## src/rtl/snax_gemmx_csr_manager.sv

```systemverilog
// CSR request front-end for the GEMMX streamer/accelerator shell.
// Keeps shadow config registers and offers a committed copy to the accelerator over valid/ready.
module snax_gemmx_csr_manager #(
    parameter int unsigned RegRWCount   = 10,
    parameter int unsigned RegROCount   = 2,
    parameter int unsigned RegDataWidth = 32,
    parameter int unsigned RegAddrWidth = 32
) (
    input  logic                               clk_i,
    input  logic                               rst_ni,
    input  logic [RegAddrWidth-1:0]            csr_req_addr_i,
    input  logic [RegDataWidth-1:0]            csr_req_data_i,
    input  logic                               csr_req_write_i,
    input  logic                               csr_req_valid_i,
    output logic                               csr_req_ready_o,
    output logic [RegDataWidth-1:0]            csr_rsp_data_o,
    output logic                               csr_rsp_valid_o,
    input  logic                               csr_rsp_ready_i,
    output logic [RegRWCount*RegDataWidth-1:0] csr_reg_set_o,
    output logic                               csr_reg_set_valid_o,
    input  logic                               csr_reg_set_ready_i,
    input  logic [RegROCount*RegDataWidth-1:0] csr_reg_ro_set_i
);
    localparam int unsigned LaunchAddr = RegRWCount + RegROCount;

    typedef enum logic {
        ST_IDLE    = 1'b0,
        ST_PENDING = 1'b1
    } state_e;

    state_e                           r_state;
    logic                             r_rsp_valid;
    logic [RegDataWidth-1:0]          r_rsp_data;

    logic [RegRWCount*RegDataWidth-1:0] w_shadow_flat;
    logic                             w_is_launch;
    logic                             w_req_ready;
    logic                             w_accept;
    logic                             w_wr_accept;
    logic                             w_rd_accept;
    logic                             w_launch_accept;
    logic [RegDataWidth-1:0]          w_rd_data;

    assign w_is_launch     = csr_req_write_i && (csr_req_addr_i == RegAddrWidth'(LaunchAddr));
    assign w_accept        = csr_req_valid_i && w_req_ready;
    assign w_wr_accept     = w_accept && csr_req_write_i;
    assign w_rd_accept     = w_accept && !csr_req_write_i;
    assign w_launch_accept = w_accept && w_is_launch;

    // Launch ready uses the registered state, so it stays low through the handshake cycle.
    always_comb begin
        if (csr_req_write_i) begin
            w_req_ready = w_is_launch ? (r_state == ST_IDLE) : 1'b1;
        end else begin
            w_req_ready = !r_rsp_valid || csr_rsp_ready_i;
        end
    end

    always_comb begin
        w_rd_data = '0;
        for (int i = 0; i < int'(RegRWCount); i++) begin
            if (csr_req_addr_i == RegAddrWidth'(i)) begin
                w_rd_data = w_shadow_flat[i*RegDataWidth +: RegDataWidth];
            end
        end
        for (int i = 0; i < int'(RegROCount); i++) begin
            if (csr_req_addr_i == RegAddrWidth'(int'(RegRWCount) + i)) begin
                w_rd_data = csr_reg_ro_set_i[i*RegDataWidth +: RegDataWidth];
            end
        end
        if (csr_req_addr_i == RegAddrWidth'(LaunchAddr)) begin
            w_rd_data = RegDataWidth'(r_state == ST_PENDING);
        end
    end

    // One shadow/committed register pair per RW address.
    for (genvar gi = 0; gi < int'(RegRWCount); gi++) begin : g_reg
        logic [RegDataWidth-1:0] r_shadow;
        logic [RegDataWidth-1:0] r_bank;

        always_ff @(posedge clk_i or negedge rst_ni) begin
            if (!rst_ni) begin
                r_shadow <= '0;
                r_bank   <= '0;
            end else begin
                if (w_wr_accept && (csr_req_addr_i == RegAddrWidth'(gi))) begin
                    r_shadow <= csr_req_data_i;
                end
                if (w_launch_accept) begin
                    r_bank <= r_shadow;
                end
            end
        end

        assign w_shadow_flat[gi*RegDataWidth +: RegDataWidth] = r_shadow;
        assign csr_reg_set_o[gi*RegDataWidth +: RegDataWidth] = r_bank;
    end

    always_ff @(posedge clk_i or negedge rst_ni) begin
        if (!rst_ni) begin
            r_state     <= ST_IDLE;
            r_rsp_valid <= 1'b0;
            r_rsp_data  <= '0;
        end else begin
            case (r_state)
                ST_IDLE: begin
                    if (w_launch_accept) r_state <= ST_PENDING;
                end
                ST_PENDING: begin
                    if (csr_reg_set_ready_i) r_state <= ST_IDLE;
                end
                default: r_state <= ST_IDLE;
            endcase

            // Single-entry response register; a read in the consume cycle refills it.
            if (w_rd_accept) begin
                r_rsp_valid <= 1'b1;
                r_rsp_data  <= w_rd_data;
            end else if (csr_rsp_ready_i) begin
                r_rsp_valid <= 1'b0;
            end
        end
    end

    assign csr_req_ready_o     = w_req_ready;
    assign csr_rsp_valid_o     = r_rsp_valid;
    assign csr_rsp_data_o      = r_rsp_data;
    assign csr_reg_set_valid_o = (r_state == ST_PENDING);

endmodule

```

## config.mk

```make
export PLATFORM = ihp-sg13g2
export DESIGN_NAME = snax_gemmx_csr_manager
export DESIGN_NICKNAME = d
export VERILOG_FILES = /design/src/rtl/snax_gemmx_csr_manager.sv
export SDC_FILE = /design/constraint.sdc
export NUM_CORES = 1
export LEC_CHECK = 0
export BUFFER_PORTS_ARGS = -buffer_cell sg13g2_buf_2
export CORE_ASPECT_RATIO = 1.75
export CORE_MARGIN = 22
export CORE_UTILIZATION = 56
export DETAILED_ROUTE_END_ITERATION = 7
export HOLD_SLACK_MARGIN = 0.12
export PLACE_DENSITY = 0.85
export SETUP_SLACK_MARGIN = 0.5
export SKIP_LAST_GASP = 1
export SLEW_MARGIN = 10
export SYNTH_ARGS = -nofsm -noshare
export SYNTH_HDL_FRONTEND = slang
export SYNTH_SLANG_ARGS = --single-unit
```

## constraint.sdc

```tcl
create_clock -name clk_i -period 2.2 [get_ports clk_i]
set_input_delay 0.44 -clock clk_i [delete_from_list [all_inputs] [get_ports clk_i]]
set_output_delay 0.44 -clock clk_i [all_outputs]
set_load 0.03 [all_outputs]
```

## ihp-sg13g2_excerpts/config.mk

```make
# Excerpt of ihp-sg13g2/config.mk
# The design's config.mk overrides what is set with ?=.
export DONT_USE_CELLS += \
sg13g2_lgcp_1 \
sg13g2_sighold \
sg13g2_slgcp_1 \
sg13g2_dfrbp_2
export MIN_ROUTING_LAYER    ?= Metal2
export MAX_ROUTING_LAYER    ?= Metal5
```

## ihp-sg13g2_excerpts/tech.lef

```lef
# Excerpt of ihp-sg13g2/lef/sg13g2_tech.lef
LAYER Metal1
  TYPE ROUTING ;
  DIRECTION HORIZONTAL ;
  PITCH 0.42 ;
  WIDTH 0.16 ;
END Metal1
LAYER Metal2
  TYPE ROUTING ;
  DIRECTION VERTICAL ;
  PITCH 0.48 ;
  WIDTH 0.20 ;
END Metal2
LAYER Metal3
  TYPE ROUTING ;
  DIRECTION HORIZONTAL ;
  PITCH 0.42 ;
  WIDTH 0.20 ;
END Metal3
LAYER Metal4
  TYPE ROUTING ;
  DIRECTION VERTICAL ;
  PITCH 0.48 ;
  WIDTH 0.20 ;
END Metal4
LAYER Metal5
  TYPE ROUTING ;
  DIRECTION HORIZONTAL ;
  PITCH 0.42 ;
  WIDTH 0.20 ;
END Metal5
# Excerpt of ihp-sg13g2/lef/sg13g2_stdcell.lef
SITE CoreSite
  CLASS CORE ;
  SIZE 0.48 BY 3.78 ;
END CoreSite
```

## ihp-sg13g2_excerpts/setRC.tcl

```tcl
# Excerpt of ihp-sg13g2/setRC.tcl
# Resistance in kohm and capacitance in pF, per um of wire. Final timing uses extracted values instead.
set_layer_rc -layer Metal2 -resistance 2.53519E-03 -capacitance 1.69121E-04
set_layer_rc -layer Metal3 -resistance 1.54329E-03 -capacitance 1.82832E-04
set_layer_rc -layer Metal4 -resistance 6.31424E-04 -capacitance 1.66454E-04
set_layer_rc -layer Metal5 -resistance 6.84051E-04 -capacitance 8.57431E-05
set_wire_rc -signal -resistance 2.07259E-03 -capacitance 1.73072E-04
set_wire_rc -clock -resistance 2.48603E-03 -capacitance 1.44812E-04
```

## ihp-sg13g2_excerpts/cells.lib

```liberty
/* Parts of the Liberty data used for synthesis and timing (excerpt, values as in the source).
   Cells: for some kinds of gate, the type with the most instances after synthesis of run 1. It also
   covers part of the worst setup path after layout of run 1. Delay tables are given for some arcs
   of that path. Where several tables fit an arc's edges, the slowest sets its delay; tables that
   set no delay on this path are left out. Everything else is left out. */
/* ihp-sg13g2/lib/sg13g2_stdcell_typ_1p20V_25C.lib */
library (sg13g2_stdcell_typ_1p20V_25C) {
  delay_model : table_lookup;
  capacitive_load_unit (1,pf);
  leakage_power_unit : "1pW";
  time_unit : "1ns";
  voltage_unit : "1V";
  input_threshold_pct_fall : 50;
  input_threshold_pct_rise : 50;
  nom_temperature : 25;
  nom_voltage : 1.2;
  output_threshold_pct_fall : 50;
  output_threshold_pct_rise : 50;
  slew_lower_threshold_pct_fall : 20;
  slew_lower_threshold_pct_rise : 20;
  slew_upper_threshold_pct_fall : 80;
  slew_upper_threshold_pct_rise : 80;
  operating_conditions (sg13g2_stdcell_typ_1p20V_25C) {
    process : 1;
    temperature : 25;
    voltage : 1.2;
  }
  lu_table_template (TIMING_DELAY_7x7ds1) {
    variable_1 : input_net_transition;
    variable_2 : total_output_net_capacitance;
  }
  cell (sg13g2_a22oi_1) {
    area : 10.8486;
    cell_leakage_power : 138.865;
    pin (Y) {
      direction : "output";
      function : "!((A1*A2)+(B1*B2))";
      timing () {
        related_pin : "B1";
        timing_sense : negative_unate;
        timing_type : combinational;
        when : "(A1 * !A2)";
        cell_rise (TIMING_DELAY_7x7ds1) {
          index_1 ("0.0186, 0.0966, 0.174, 0.3294, 0.6408, 1.263, 2.5074");
          index_2 ("0.001, 0.0234, 0.039, 0.0648, 0.108, 0.18, 0.3");
          values ( \
            "0.0570122, 0.189285, 0.279486, 0.428416, 0.677611, 1.09264, 1.78424", \
            "0.0875936, 0.225227, 0.315707, 0.46484, 0.714441, 1.12967, 1.82213", \
            "0.108453, 0.259634, 0.350844, 0.499918, 0.749359, 1.16515, 1.85599", \
            "0.1374, 0.321113, 0.41991, 0.572738, 0.822456, 1.23777, 1.92887", \
            "0.176961, 0.416226, 0.535882, 0.70812, 0.969771, 1.38781, 2.07851", \
            "0.227735, 0.547114, 0.701041, 0.916426, 1.22169, 1.67299, 2.37297", \
            "0.292571, 0.718108, 0.926576, 1.20906, 1.60081, 2.14383, 2.92616" \
          );
        }
      }
    }
    pin (A1) {
      direction : "input";
      capacitance : 0.00310361;
    }
    pin (A2) {
      direction : "input";
      capacitance : 0.00309569;
    }
    pin (B1) {
      direction : "input";
      capacitance : 0.00303787;
    }
    pin (B2) {
      direction : "input";
      capacitance : 0.00301539;
    }
  }
  cell (sg13g2_and4_1) {
    area : 14.5152;
    pin (X) {
      direction : "output";
      function : "(A*B*C*D)";
      timing () {
        related_pin : "B";
        timing_sense : positive_unate;
        timing_type : combinational;
        cell_fall (TIMING_DELAY_7x7ds1) {
          index_1 ("0.0186, 0.0966, 0.174, 0.3294, 0.6408, 1.263, 2.5074");
          index_2 ("0.001, 0.0234, 0.039, 0.0648, 0.108, 0.18, 0.3");
          values ( \
            "0.069027, 0.126704, 0.161655, 0.21889, 0.314599, 0.473541, 0.738497", \
            "0.106531, 0.165229, 0.200373, 0.257705, 0.353365, 0.512293, 0.777106", \
            "0.131452, 0.191854, 0.227064, 0.284519, 0.380124, 0.539298, 0.804158", \
            "0.167432, 0.231837, 0.267211, 0.324783, 0.420678, 0.579639, 0.844704", \
            "0.215501, 0.287487, 0.323903, 0.380821, 0.476645, 0.635543, 0.900492", \
            "0.274934, 0.359727, 0.397831, 0.455039, 0.551265, 0.709485, 0.974221", \
            "0.340357, 0.445713, 0.487522, 0.548319, 0.644209, 0.803527, 1.06868" \
          );
        }
      }
    }
    pin (A) {
      direction : "input";
      capacitance : 0.00236977;
    }
    pin (B) {
      direction : "input";
      capacitance : 0.00249579;
    }
    pin (C) {
      direction : "input";
      capacitance : 0.00249119;
    }
    pin (D) {
      direction : "input";
      capacitance : 0.00249915;
    }
  }
  cell (sg13g2_buf_2) {
    area : 9.072;
    cell_leakage_power : 181.545;
    pin (X) {
      direction : "output";
      function : "A";
    }
    pin (A) {
      direction : "input";
      capacitance : 0.00261926;
    }
  }
  cell (sg13g2_buf_4) {
    area : 14.5152;
    pin (X) {
      direction : "output";
      function : "A";
      timing () {
        related_pin : "A";
        timing_sense : positive_unate;
        timing_type : combinational;
        cell_fall (TIMING_DELAY_7x7ds1) {
          index_1 ("0.0186, 0.0966, 0.174, 0.3294, 0.6408, 1.263, 2.5074");
          index_2 ("0.001, 0.0936, 0.156, 0.2592, 0.432, 0.72, 1.2");
          values ( \
            "0.0624446, 0.126646, 0.162059, 0.219971, 0.3164, 0.47678, 0.744084", \
            "0.0998451, 0.165055, 0.200625, 0.258456, 0.354944, 0.515315, 0.782426", \
            "0.124525, 0.191821, 0.227359, 0.285247, 0.381483, 0.541902, 0.809068", \
            "0.159644, 0.231784, 0.267445, 0.325087, 0.421314, 0.581694, 0.848629", \
            "0.206049, 0.287523, 0.324136, 0.381138, 0.476863, 0.636349, 0.903047", \
            "0.260422, 0.356317, 0.393672, 0.451581, 0.546171, 0.704788, 0.970741", \
            "0.316414, 0.433542, 0.476436, 0.536923, 0.632485, 0.792146, 1.05667" \
          );
        }
      }
    }
    pin (A) {
      direction : "input";
      capacitance : 0.00370215;
    }
  }
  cell (sg13g2_dfrbpq_1) {
    area : 48.9888;
    cell_leakage_power : 510.516;
    pin (Q) {
      direction : "output";
      function : "IQ";
    }
    pin (CLK) {
      direction : "input";
      capacitance : 0.00276968;
    }
    pin (D) {
      direction : "input";
      capacitance : 0.00141962;
    }
    pin (RESET_B) {
      direction : "input";
      capacitance : 0.00508666;
    }
    ff (IQ,IQN) {
      clear : "RESET_B'";
      clocked_on : "CLK";
      next_state : "D";
    }
  }
  cell (sg13g2_inv_1) {
    area : 5.4432;
    cell_leakage_power : 63.0032;
    pin (Y) {
      direction : "output";
      function : "!(A)";
    }
    pin (A) {
      direction : "input";
      capacitance : 0.00286745;
    }
  }
  cell (sg13g2_mux2_1) {
    area : 18.144;
    cell_leakage_power : 246.339;
    pin (X) {
      direction : "output";
      function : "(!S*A0)+(S*A1)";
    }
    pin (A0) {
      direction : "input";
      capacitance : 0.00278055;
    }
    pin (A1) {
      direction : "input";
      capacitance : 0.00288461;
    }
    pin (S) {
      direction : "input";
      capacitance : 0.00505031;
    }
  }
}
```

Word-level counts from Yosys, hierarchy flattened
Cells that the tools add are included.

Flip-flop bits (word level): 674. Input bits: 134. Output and inout bits: 355. Logic and storage cells: 76.

Equality and inequality tests: 12. Mux-type cells: 20. Bitwise logic cells: 1. Reductions and logical operators: 20.

Operators by type and width (count): $mux W32 (13); $eq A32 B4 Y1 const B (5); $eq A32 B3 Y1 const B (4); $eq A32 B2 Y1 const B (2); $eq A32 B1 Y1 const B (1); $logic_not A32 Y1 (1); $logic_and A1 B1 Y1 (15); $mux W1 (6); $logic_not A1 Y1 (2); $pmux W1 S2 (1); $reduce_bool A2 Y1 (1); $logic_or A1 B1 Y1 (1); $not A1 Y1 (1).

Longest topological paths before layout
Gate-level depths: netlist of run 1.

Word-level depth: 14. Gate-level depth with buffers: 10.

Least setup slack after synthesis of run 1
OpenSTA, ideal clock, no wires.

Path type: input -> output. From: input csr_req_addr_i[29]. To: output csr_req_ready_o. Data arrival time: 1.306 ns. Data required time: 1.760 ns. Path slack: 0.454 ns. Stages on the path: 7. Buffers on the path: 2. Cells stage by stage: nor4_1 > nand4_1 > buf_4 > or2_1 > buf_4 > nor3_1 > a21oi_1.

Word-level cells in the longest chain between the ends: 4.

RTL lines: start: declaration (line 11) `input logic [RegAddrWidth-1:0] csr_req_addr_i,`; $eq A32 B4 Y1 (line 44) `assign w_is_launch = csr_req_write_i && (csr_req_addr_i == RegAddrWidth'(LaunchAddr));`; $logic_and A1 B1 Y1 (line 44); $mux W1 (line 53) `w_req_ready = w_is_launch ? (r_state == ST_IDLE) : 1'b1;`; $mux W1 (line 52) `if (csr_req_write_i) begin`; end: declaration (line 15) `output logic csr_req_ready_o,`.

Every way passes these cells.

Worst setup path after layout of run 1
From: input csr_req_addr_i[19]. To: register r_rsp_data[0] (netlist: csr_rsp_data_o[0]).

Word-level cells in the longest chain between the ends: 14. Elaborated cells between the ends (all ways): 31. Classes of those cells: eq/ne: 12; mux: 15; reduce/logical: 4.

RTL lines: $logic_not A32 Y1 (line 62) `if (csr_req_addr_i == RegAddrWidth'(i)) begin`; $mux W32 (10 in series) (line 62); $mux W32 (2 in series) (line 67) `if (csr_req_addr_i == RegAddrWidth'(int'(RegRWCount) + i)) begin`; $mux W32 (line 71) `if (csr_req_addr_i == RegAddrWidth'(LaunchAddr)) begin`; end signal: assignment (line 118) `r_rsp_data <= w_rd_data;`; end: declaration (line 33) `logic [RegDataWidth-1:0] r_rsp_data;`.

Several ways; a longest one is shown, not always the timed one. A chain may end at the register's enable or synchronous reset.

The excerpt's cells in the synthesized netlist of run 1
Instances and area: dfrbpq_1 (count 674, area 33018.5 sq um); mux2_1 (count 642, area 11648.4 sq um); a22oi_1 (count 217, area 2354.1 sq um); buf_2 (count 60, area 544.3 sq um); inv_1 (count 35, area 190.5 sq um); and4_1 (count 34, area 493.5 sq um); buf_4 (count 23, area 333.8 sq um); types not in the excerpt (20) (count 211, area 2763.3 sq um); total (count 1896, area 51346.6 sq um).

Slew, load and delay along the final worst setup path of run 1
With extracted wires. A load is pins plus wire; the timer also models wire resistance, so a delay can differ from the table's value at that load.

Path type: input -> register. Arrival at the input port: 0.4400 ns.

Arc by arc: buf_2 (pins A->X, edges fall->fall, wire delay to the input 0.0001 ns, input transition 0.0001 ns, load capacitance 0.0123 pF, arc delay 0.0675 ns, arrival at the output 0.5076 ns); nor4_2 (pins B->Y, edges fall->rise, wire delay to the input 0.0003 ns, input transition 0.0305 ns, load capacitance 0.0123 pF, arc delay 0.1779 ns, arrival at the output 0.6858 ns); nand4_1 (pins A->Y, edges rise->fall, wire delay to the input 0.0002 ns, input transition 0.1593 ns, load capacitance 0.0218 pF, arc delay 0.2817 ns, arrival at the output 0.9677 ns); buf_4 (pins A->X, edges fall->fall, wire delay to the input 0.0008 ns, input transition 0.2749 ns, load capacitance 0.0095 pF, arc delay 0.1538 ns, arrival at the output 1.1223 ns); buf_1 (pins A->X, edges fall->fall, wire delay to the input 0.0001 ns, input transition 0.0339 ns, load capacitance 0.0113 pF, arc delay 0.0847 ns, arrival at the output 1.2070 ns); buf_8 (pins A->X, edges fall->fall, wire delay to the input 0.0002 ns, input transition 0.0439 ns, load capacitance 0.0132 pF, arc delay 0.0794 ns, arrival at the output 1.2866 ns); buf_8 (pins A->X, edges fall->fall, wire delay to the input 0.0002 ns, input transition 0.0214 ns, load capacitance 0.0198 pF, arc delay 0.0709 ns, arrival at the output 1.3576 ns); buf_16 (pins A->X, edges fall->fall, wire delay to the input 0.0003 ns, input transition 0.0228 ns, load capacitance 0.0543 pF, arc delay 0.0744 ns, arrival at the output 1.4324 ns); buf_16 (pins A->X, edges fall->fall, wire delay to the input 0.0002 ns, input transition 0.0256 ns, load capacitance 0.0585 pF, arc delay 0.0764 ns, arrival at the output 1.5090 ns); nor3_2 (pins A->Y, edges fall->rise, wire delay to the input 0.0006 ns, input transition 0.0264 ns, load capacitance 0.0293 pF, arc delay 0.1986 ns, arrival at the output 1.7082 ns); buf_8 (pins A->X, edges rise->rise, wire delay to the input 0.0007 ns, input transition 0.2249 ns, load capacitance 0.0351 pF, arc delay 0.1438 ns, arrival at the output 1.8527 ns); buf_2 (pins A->X, edges rise->rise, wire delay to the input 0.0002 ns, input transition 0.0390 ns, load capacitance 0.0482 pF, arc delay 0.1370 ns, arrival at the output 1.9899 ns); a22oi_1 (pins A2->Y, edges rise->fall, wire delay to the input 0.0016 ns, input transition 0.1051 ns, load capacitance 0.0120 pF, arc delay 0.1317 ns, arrival at the output 2.1232 ns); and4_1 (pins B->X, edges fall->fall, wire delay to the input 0.0003 ns, input transition 0.1009 ns, load capacitance 0.0056 pF, arc delay 0.1199 ns, arrival at the output 2.2434 ns); a22oi_1 (pins B1->Y, edges fall->rise, wire delay to the input 0.0001 ns, input transition 0.0346 ns, load capacitance 0.0038 pF, arc delay 0.0797 ns, arrival at the output 2.3232 ns).

Data arrival time: 2.3232 ns. Data required time: 2.4003 ns. Path slack: 0.0771 ns.

==> flow_summary.ini, run 1 <==
[routing]
metal3_length_um = 56900
wl_metal4_um = 10900
drt-metal2-wl_um = 68000
drt-total-wl_um = 136000
drc = 0
firstDrtPassIters = 4
viasPerCell = 7.46
detail-route-antenna-nets = 0
wl_per_cell_um = 49.1
vias = 20600
drt_iter0_drc = 1565

[sta]
rsz0062_at_grt = true
fmax_ghz = 0.471
setup_tns_ns = 0
fin_crit_ns = 2.12
hold_violations = 0
tightest_slew_ns = 0.545
drv_fanout = 1
finalClockSkew_ns = 0.0210
setup_violations = 0
drv_slew = 0
finalCritPeriodShare = 0.965
slew_headroom = 0.783

[synth]
netlist_area_um2 = 51400
synth-warning-count = 1
postSynthAreaPerCell_um2 = 27.1
ys_top_cells_by_area = dfrbpq_1 (64%), mux2_1 (23%), a22oi_1 (4.6%)
syn-instance-count = 1896
yosysTopAreaCell = dfrbpq_1
ys_seq_area_frac = 0.643
ys_types = 27
ys_seq_elements = 674
syn-num-nets = 2030
synth_top_area_frac = 0.643

[power]
p_per_area_nw_per_um2 = 439
power_frac_clock = 0.391
leakagePower_uw = 2.28
p_seq_frac = 0.584
internal_power_uw = 24400
finalPower_uw = 28700
comb_power_share = 0.024
switching_share = 0.148
ir_drop_v = 0.00711
netSwitchingPower_uw = 4240

[final_layout]
final_nets = 2887
n_antenna_cell = 0
final_cell_mix = dfrbpq_1 (674), mux2_1 (642), buf_2 (548)
fin_area_um2 = 65300
n_fill_cell = 3234
multiInputGateArea_um2 = 15900
final_cells = 2763
final_util = 0.720
drive_gt1_frac = 0.317
ff_latch_area_um2 = 33000
area_delta_synth_final_pct = 27.1
mostFrequentLayoutCell = dfrbpq_1

[global_route]
grt_pass1_wl_um = 188000
antenna_found_initial = 0
grt_max_degree = 17
grt_pass1_vias = 20600
grt_overflow_total = 0
gr-usage-all-layers = 0.141

[critical_path]
crit_chain = buf_2, nor4_2, nand4_1, buf_4, buf_1, buf_8, buf_8, buf_16, buf_16, nor3_2, buf_8, buf_2, a22oi_1, and4_1, a22oi_1
cp-end-kind = register
slowest_delay_ns = 0.28
path_common_cell = buf_8
slowest_stage = nand4_1
crit_arrival_ns = 2.32
start_kind = primary input
crit_fanout = 8
critical_path_required_ns = 2.40
crit_type = in2reg

[clock_network]
clock_sinks = 674
htreeDepth = 4
clock_latency_ns = 0.35
cts_tree = done
clockBufferDepth = 3
clockRootBuffer = buf_16
clkTransAtPathRegs_ns = 0.03
cts_buffers = 102

[placement]
port_buffers = 488
dpl-instance-area_um2 = 58200
hpwl_um = 101000
placedCellCount = 2596
place_congestion = 0.585

[floorplan]
die_w_um = 273
num_tap_cells = 0
core-area_um2 = 90700
chipHeight_um = 445
initial_core_util = 0.566
io_pins = 489
dieArea_um2 = 121000
row_count = 105

[outcome]
violations = max-fanout violations
status = complete, but fails checks

[min_path]
hold_path_class = in2reg

[run]
drv_cap = 0
==> cell type report <==
type / instances / area share
Clock buffer: 114 / 0.0792
Timing Repair Buffer: 929 / 0.168
Inverter: 35 / 0.00292
Multi-Input combinational cell: 1011 / 0.244
Sequential cell: 674 / 0.506
==> stage by stage <==
stage / setup slack (ns) / hold WS (ns)
after floorplan: 0.488 / 0.308
after global placement: -0.185 / 0.286
after detailed placement: -0.209 / 0.293
after CTS: 0.120 / 0.207
after global routing: -0.000586 / 0.167
final: 0.0771 / 0.251
==> power groups by stage <==
stage / registers (uW) / logic [uW] / clock network (uW)
floorplan: 16900 / 132 / 0
global placement: 16900 / 638 / 0
detailed placement: 16900 / 658 / 0
CTS: 16700 / 676 / 11200
global route: 16700 / 734 / 11600
finish: 16700 / 693 / 11200
==> sequential cells by signal, summed over array words and instances, names as in the netlist <==
signal,count
csr_reg_set_valid_o,1
csr_rsp_data_o,32
csr_rsp_valid_o,1
g.r_bank,320
g.r_shadow,320
==> path summary, 6_finish.rpt <==
check,startpoint,to,slack [ns],depth (start not counted)
setup reg to reg,csr_rsp_valid_o,csr_rsp_data_o[7],0.70,5
hold / removal,csr_reg_set_ready_i,csr_reg_set_valid_o,0.25,2
min in group asynchronous,rst_ni,g_reg[7].r_shadow[17],0.59,2
setup / recovery,csr_req_addr_i[19],csr_rsp_data_o[0],0.08,15
hold reg to reg,g_reg[0].r_bank[12],g_reg[0].r_bank[12],0.31,1
max in group asynchronous,rst_ni,g_reg[6].r_shadow[20],0.89,5
==> critical path: cells and delay by family <==
family / cells / cell delay [ns]
buffers and inverters: 9 / 0.88
and+or+nand+nor: 4 / 0.78
AOI/OAI and AO/OA: 2 / 0.21
==> what timing repair did <==
item | 4_1_cts | 5_1_grt
setup buffers | 27 | 26
hold buffers | 0 | 0
pin swaps | 26 | 38
gates resized for setup | 93 | 48
endpoints found under the setup margin | 632 | 670
==> cells in the mapped netlist (all sizes together) <==
| library cell | count |
|---|---|
| mux2 | 642 |
| nand2b | 3 |
| a21oi | 4 |
| nor4 | 13 |
| nor2b | 5 |
| and4 | 34 |
| dfrbpq | 674 |
| or4 | 1 |
| nand3 | 14 |
| nand4 | 9 |
| inv | 35 |
| a22oi | 217 |
| nand2 | 13 |
| buf | 176 |
| and3 | 30 |
| nor3 | 12 |
| or2 | 2 |
| nor2 | 5 |
| o21ai | 1 |
| a221oi | 1 |
| and2 | 5 |
==> cell families after synthesis <==
logic type             Yosys count  synth area share
DFF                            674             0.643
and+or+nand+nor                146            0.0335
AOI/OAI and AO/OA              223            0.0470
muxes                          642             0.227
buffers and inverters          211            0.0495
==> layer usage <==
| metal | track usage | share of wire |
|---|---|---|
| Metal3 | 0.207 | 0.42 |
| Metal5 | 0 | 0.00019 |
| Metal4 | 0.0188 | 0.080 |
| Metal2 | 0.355 | 0.50 |
No activity file was read; power rests on OpenSTA's default activity.
==> run 2: changes to the inputs <==
Clock period 2.2 ns to 2.3 ns, I/O delays scaled along.
==> flow_summary.ini, run 2 (synthesis gave the netlist of run 1 again) <==
[outcome]
status = complete, but fails checks
violations = max-fanout violations

[floorplan]
initial_core_util = 0.566
dieArea_um2 = 121000
chipHeight_um = 445
die_w_um = 273
io_pins = 489
row_count = 105
core-area_um2 = 90700
num_tap_cells = 0

[final_layout]
area_delta_synth_final_pct = 29.4
final_cells = 2791
final_nets = 2915
n_antenna_cell = 0
fin_area_um2 = 66400
final_cell_mix = dfrbpq_1 (674), mux2_1 (642), buf_2 (531)
mostFrequentLayoutCell = dfrbpq_1
n_fill_cell = 3137
drive_gt1_frac = 0.320

[sta]
setup_violations = 0
fin_crit_ns = 2.06
finalCritPeriodShare = 0.894
slew_headroom = 0.850
fmax_ghz = 0.487
drv_slew = 0
rsz0062_at_grt = true
hold_slack_ns = 0.299
hold_violations = 0
finalClockSkew_ns = 0.0130
drv_fanout = 1
tightest_slew_ns = 0.376

[placement]
port_buffers = 488
placedCellCount = 2595
dpl-instance-area_um2 = 57400
place_congestion = 0.582
hpwl_um = 101000

[critical_path]
rrSetupSlack_ns = 1.01
crit_fanout = 8
endpoint = g_reg[6].r_shadow[6]
slowest_stage = nand4_1
worstReg2RegStart = csr_rsp_valid_o
cpLargestDelayFamily = buffers and inverters
path_common_cell = buf_16
rr_worst_depth = 5
crit_start = csr_req_addr_i[20]
crit_arrival_ns = 2.26
critical_path_required_ns = 2.51
slowest_delay_ns = 0.26
start_kind = primary input
worstSetupPathDepth = 15
r2r-end = csr_rsp_data_o[25]
cp-end-kind = register
path_buf_inv = 10
crit_chain = buf_16, nor4_2, nand4_1, buf_4, buf_2, buf_8, buf_8, buf_16, buf_16, buf_2, nor2_2, nand4_1, buf_8, buf_16, mux2_1
crit_type = in2reg

[clock_network]
cts_tree = done
htreeDepth = 4
clockBufferDepth = 3
clock_sinks = 674
holdBufCountCts = 0
clock_latency_ns = 0.34
cts_buffers = 102
clkTransAtPathRegs_ns = 0.02
clockRootBuffer = buf_16

[routing]
viasPerCell = 7.55
detail-route-antenna-nets = 0
firstDrtPassIters = 5
drt_iter0_drc = 1812
wl_per_cell_um = 50.2
drc = 0
vias = 21100
drt-total-wl_um = 140000

[global_route]
gr-usage-all-layers = 0.139
grt_max_degree = 17
grt_pass1_wl_um = 186000
antenna_found_initial = 0
grt_overflow_total = 0
grt_pass1_vias = 20500

[power]
leakagePower_uw = 2.24
p_per_area_nw_per_um2 = 413
finalPower_uw = 27400
ir_drop_v = 0.00844

[run]
drv_cap = 0

[min_path]
hold_path_class = reg2reg
## run 2: cell count changes in the layout (fill, tap and decap cells not counted), moves of 3 or more
cell / delta
buf_16: +22
buf_1: +14
buf_2: -17
buf_8: +12
buf_4: -3
## run 2: area by class of cell
| cell class | count | area [um^2] | share of cell area |
|---|---|---|---|
| Timing Repair Buffer | 957 | 12100 | 0.182 |
| Sequential cell | 674 | 33000 | 0.497 |
| Inverter | 35 | 191 | 0.00287 |
| Multi-Input combinational cell | 1011 | 15900 | 0.240 |
| Clock buffer | 114 | 5170 | 0.0778 |
## run 2: power breakdown
group	total (uW)	internal, uW	switching, uW
combinational	668	206	461
clock	10700	7190	3560
sequential	16000	16000	44.4
## run 2: metal layers
| layer | vias up | share of wire | GRT usage | wire [um] |
|---|---|---|---|---|
| Metal3 | 1163 | 0.42 | 0.209 | 58400 |
| Metal4 | 16 | 0.071 | 0.00931 | 9930 |
| Metal2 | 10600 | 0.51 | 0.352 | 71800 |
| Metal1 | 9344 | - | - | - |
| Metal5 | - | 0.00073 | 0 | 103 |
## run 2: repair_timing
item / CTS / global route
endpoints found under the setup margin: 398 / 474
cloned: 0 / 0
gates resized for setup: 73 / 275
pin swaps: 19 / 80
setup buffers: 14 / 68
## run 2: how the worst min path moves through the flow
| stage | startpoint | endpoint | slack (ns) | cells past startpoint |
|---|---|---|---|---|
| finish | csr_rsp_data_o[18] | csr_rsp_data_o[18] | 0.30 | 2 |
| global route | csr_req_data_i[5] | g_reg[2].r_shadow[5] | 0.25 | 2 |
| CTS | csr_req_data_i[19] | g_reg[7].r_shadow[19] | 0.26 | 2 |
| detailed placement | csr_rsp_data_o[7] | csr_rsp_data_o[7] | 0.29 | 2 |
| global placement | csr_rsp_data_o[12] | csr_rsp_data_o[12] | 0.29 | 2 |
| floorplan | g_reg[2].r_shadow[23] | g_reg[2].r_shadow[23] | 0.31 | 1 |
## run 2: per-stage QoR
step / utilization / worst slack [ns] / setup TNS [ns]
global route: 0.733 / 0.229 / 0
global placement: 0.633 / -0.0599 / -0.372
floorplan: - / 0.514 / 0
CTS: 0.696 / 0.309 / 0
detailed placement: 0.633 / -0.0655 / -1.60
finish: 0.733 / 0.245 / 0
## run 2: worst reg2reg max path: cells and delay by family (launching register included)
family	cells	stage delay (ns)
flops	1	0.18
simple gates	3	0.57
compound gates	1	0.09
buf+inv	1	0.31
==> run 3: changes to the inputs <==
Settings changed: MAX_ROUTING_LAYER set to Metal4.
==> flow_summary.ini, run 3 (synthesis gave the netlist of run 1 again) <==
[clock_network]
clockRootBuffer = buf_16
clock_latency_ns = 0.34
clkTransAtPathRegs_ns = 0.02
cts_buffers = 102
cts_tree = done
clock_sinks = 674
clockBufferDepth = 3
holdBufCountCts = 0
htreeDepth = 4

[routing]
detail-route-antenna-nets = 0
wl_per_cell_um = 49.9
viasPerCell = 7.54
firstDrtPassIters = 5
drt-total-wl_um = 138000
drc = 0
drt_iter0_drc = 1619
vias = 20800

[placement]
placedCellCount = 2595
hpwl_um = 101000
port_buffers = 488
dpl-instance-area_um2 = 57400
place_congestion = 0.730
preCtsSetupSlack_ns = -0.0655

[min_path]
whs_endpoint = csr_rsp_data_o[18]
worstHoldPathCells = 2
min_from = csr_rsp_data_o[18]
hold_path_class = reg2reg

[final_layout]
n_fill_cell = 3276
multiInputGateArea_um2 = 15900
n_antenna_cell = 0
final_util = 0.715
fin_area_um2 = 64900
final_cell_mix = dfrbpq_1 (674), mux2_1 (642), buf_2 (544)
final_nets = 2882
final_cells = 2758
mostFrequentLayoutCell = dfrbpq_1
drive_gt1_frac = 0.315
ff_latch_area_um2 = 33000
area_delta_synth_final_pct = 26.3

[critical_path]
slowest_stage = nand4_1
crit_chain = buf_2, nor4_2, nand4_1, buf_4, buf_1, buf_8, buf_8, buf_16, buf_16, buf_1, nor2_2, nand4_1, buf_8, buf_4, mux2_1
crit_arrival_ns = 2.37
crit_type = in2reg
path_buf_inv = 10
worstReg2RegStart = csr_rsp_valid_o
slowest_delay_ns = 0.26
crit_fanout = 8
r2r-end = csr_rsp_data_o[10]
cpLargestDelayFamily = buffers and inverters
cp-end-kind = register
start_kind = primary input
path_common_cell = buf_8
rrSetupSlack_ns = 1.05
rr_worst_depth = 5
critical_path_required_ns = 2.51

[global_route]
grt_overflow_total = 0
grt_pass1_vias = 20600
grt_max_degree = 17
antenna_found_initial = 0
grt_pass1_wl_um = 186000
gr-usage-all-layers = 0.192

[power]
leakagePower_uw = 2.29
power_frac_clock = 0.392
comb_power_share = 0.024
internal_power_uw = 23400
p_per_area_nw_per_um2 = 422
switching_share = 0.148
ir_drop_v = 0.00927
netSwitchingPower_uw = 4050
p_seq_frac = 0.584

[run]
drv_cap = 0

[outcome]
status = complete, but fails checks
violations = max-fanout violations

[sta]
drv_slew = 0
fmax_ghz = 0.463
hold_slack_ns = 0.301
hold_violations = 0
finalCritPeriodShare = 0.939
slew_headroom = 0.848
finalClockSkew_ns = 0.0168
fin_crit_ns = 2.16
setup_violations = 0
tightest_slew_ns = 0.381
worst_slack_ns = 0.140
rsz0062_at_grt = true
drv_fanout = 1

[floorplan]
chipHeight_um = 445
num_tap_cells = 0
row_count = 105
initial_core_util = 0.566
dieArea_um2 = 121000
io_pins = 489
core-area_um2 = 90700
die_w_um = 273
run 3: cell types whose count changed in the layout (fill, tap and decap cells not counted), moves of 11 or more:
cell,change
buf_2,+13
buf_1,-11
buf_4,+27
buf_16,-24
buf_8,-38
run 3: worst reg2reg max path, stage delays in order, from the launching register on:
cell      delay, ns
dfrbpq_1       0.17
nand2b_1       0.07
and2_1         0.25
buf_1          0.32
and3_1         0.22
a22oi_1        0.08
run 3: per-stage QoR:
step / TNS (ns) / power (uW)
floorplan: 0 / 16300
global placement: -0.372 / 16700
detailed placement: -1.60 / 16800
CTS: 0 / 27300
global route: 0 / 27800
finish: 0 / 27400
run 3: cell type report:
cell class                 instances  share of cell area
multi-input combinational       1011               0.246
clock buffer                     114              0.0797
sequential                       674               0.509
inverter                          35             0.00294
timing repair buffer             924               0.163
run 3: power by group through the flow:
stage	clock network (uW)	logic (uW)	registers, uW
after floorplan	0	126	16200
after global placement	0	605	16100
after detailed placement	0	626	16100
after CTS	10700	642	16000
after global routing	11100	703	16000
final	10700	664	16000
run 3: timing repair:
item / in CTS / in global routing
cloned: 0 / 0
setup endpoints to repair: 398 / 488
pin swaps: 19 / 77
gates resized for setup: 73 / 162
setup buffers: 14 / 35
run 3: routing by layer:
metal   part of all wire  vias to the layer above  GRT usage  routed length [um]
Metal1                 -                     9265          -                   -
Metal2              0.51                    10400      0.352               70100
Metal3              0.42                     1130      0.209               58100
Metal4             0.069                        0    0.00995                9490
Metal5                 0                        -          -                   0
run 3: worst max path at each step:
stage | from | endpoint | slack, ns | cells past startpoint
global placement | csr_req_addr_i[29] | csr_rsp_data_o[8] | -0.06 | 11
floorplan | csr_req_addr_i[29] | csr_req_ready_o | 0.51 | 7
finish | csr_req_addr_i[26] | g_reg[6].r_shadow[22] | 0.14 | 15
CTS | csr_req_addr_i[23] | csr_req_ready_o | 0.31 | 8
detailed placement | csr_req_addr_i[15] | g_reg[1].r_bank[8] | -0.07 | 10
global route | csr_req_addr_i[26] | g_reg[6].r_shadow[11] | 0.11 | 15
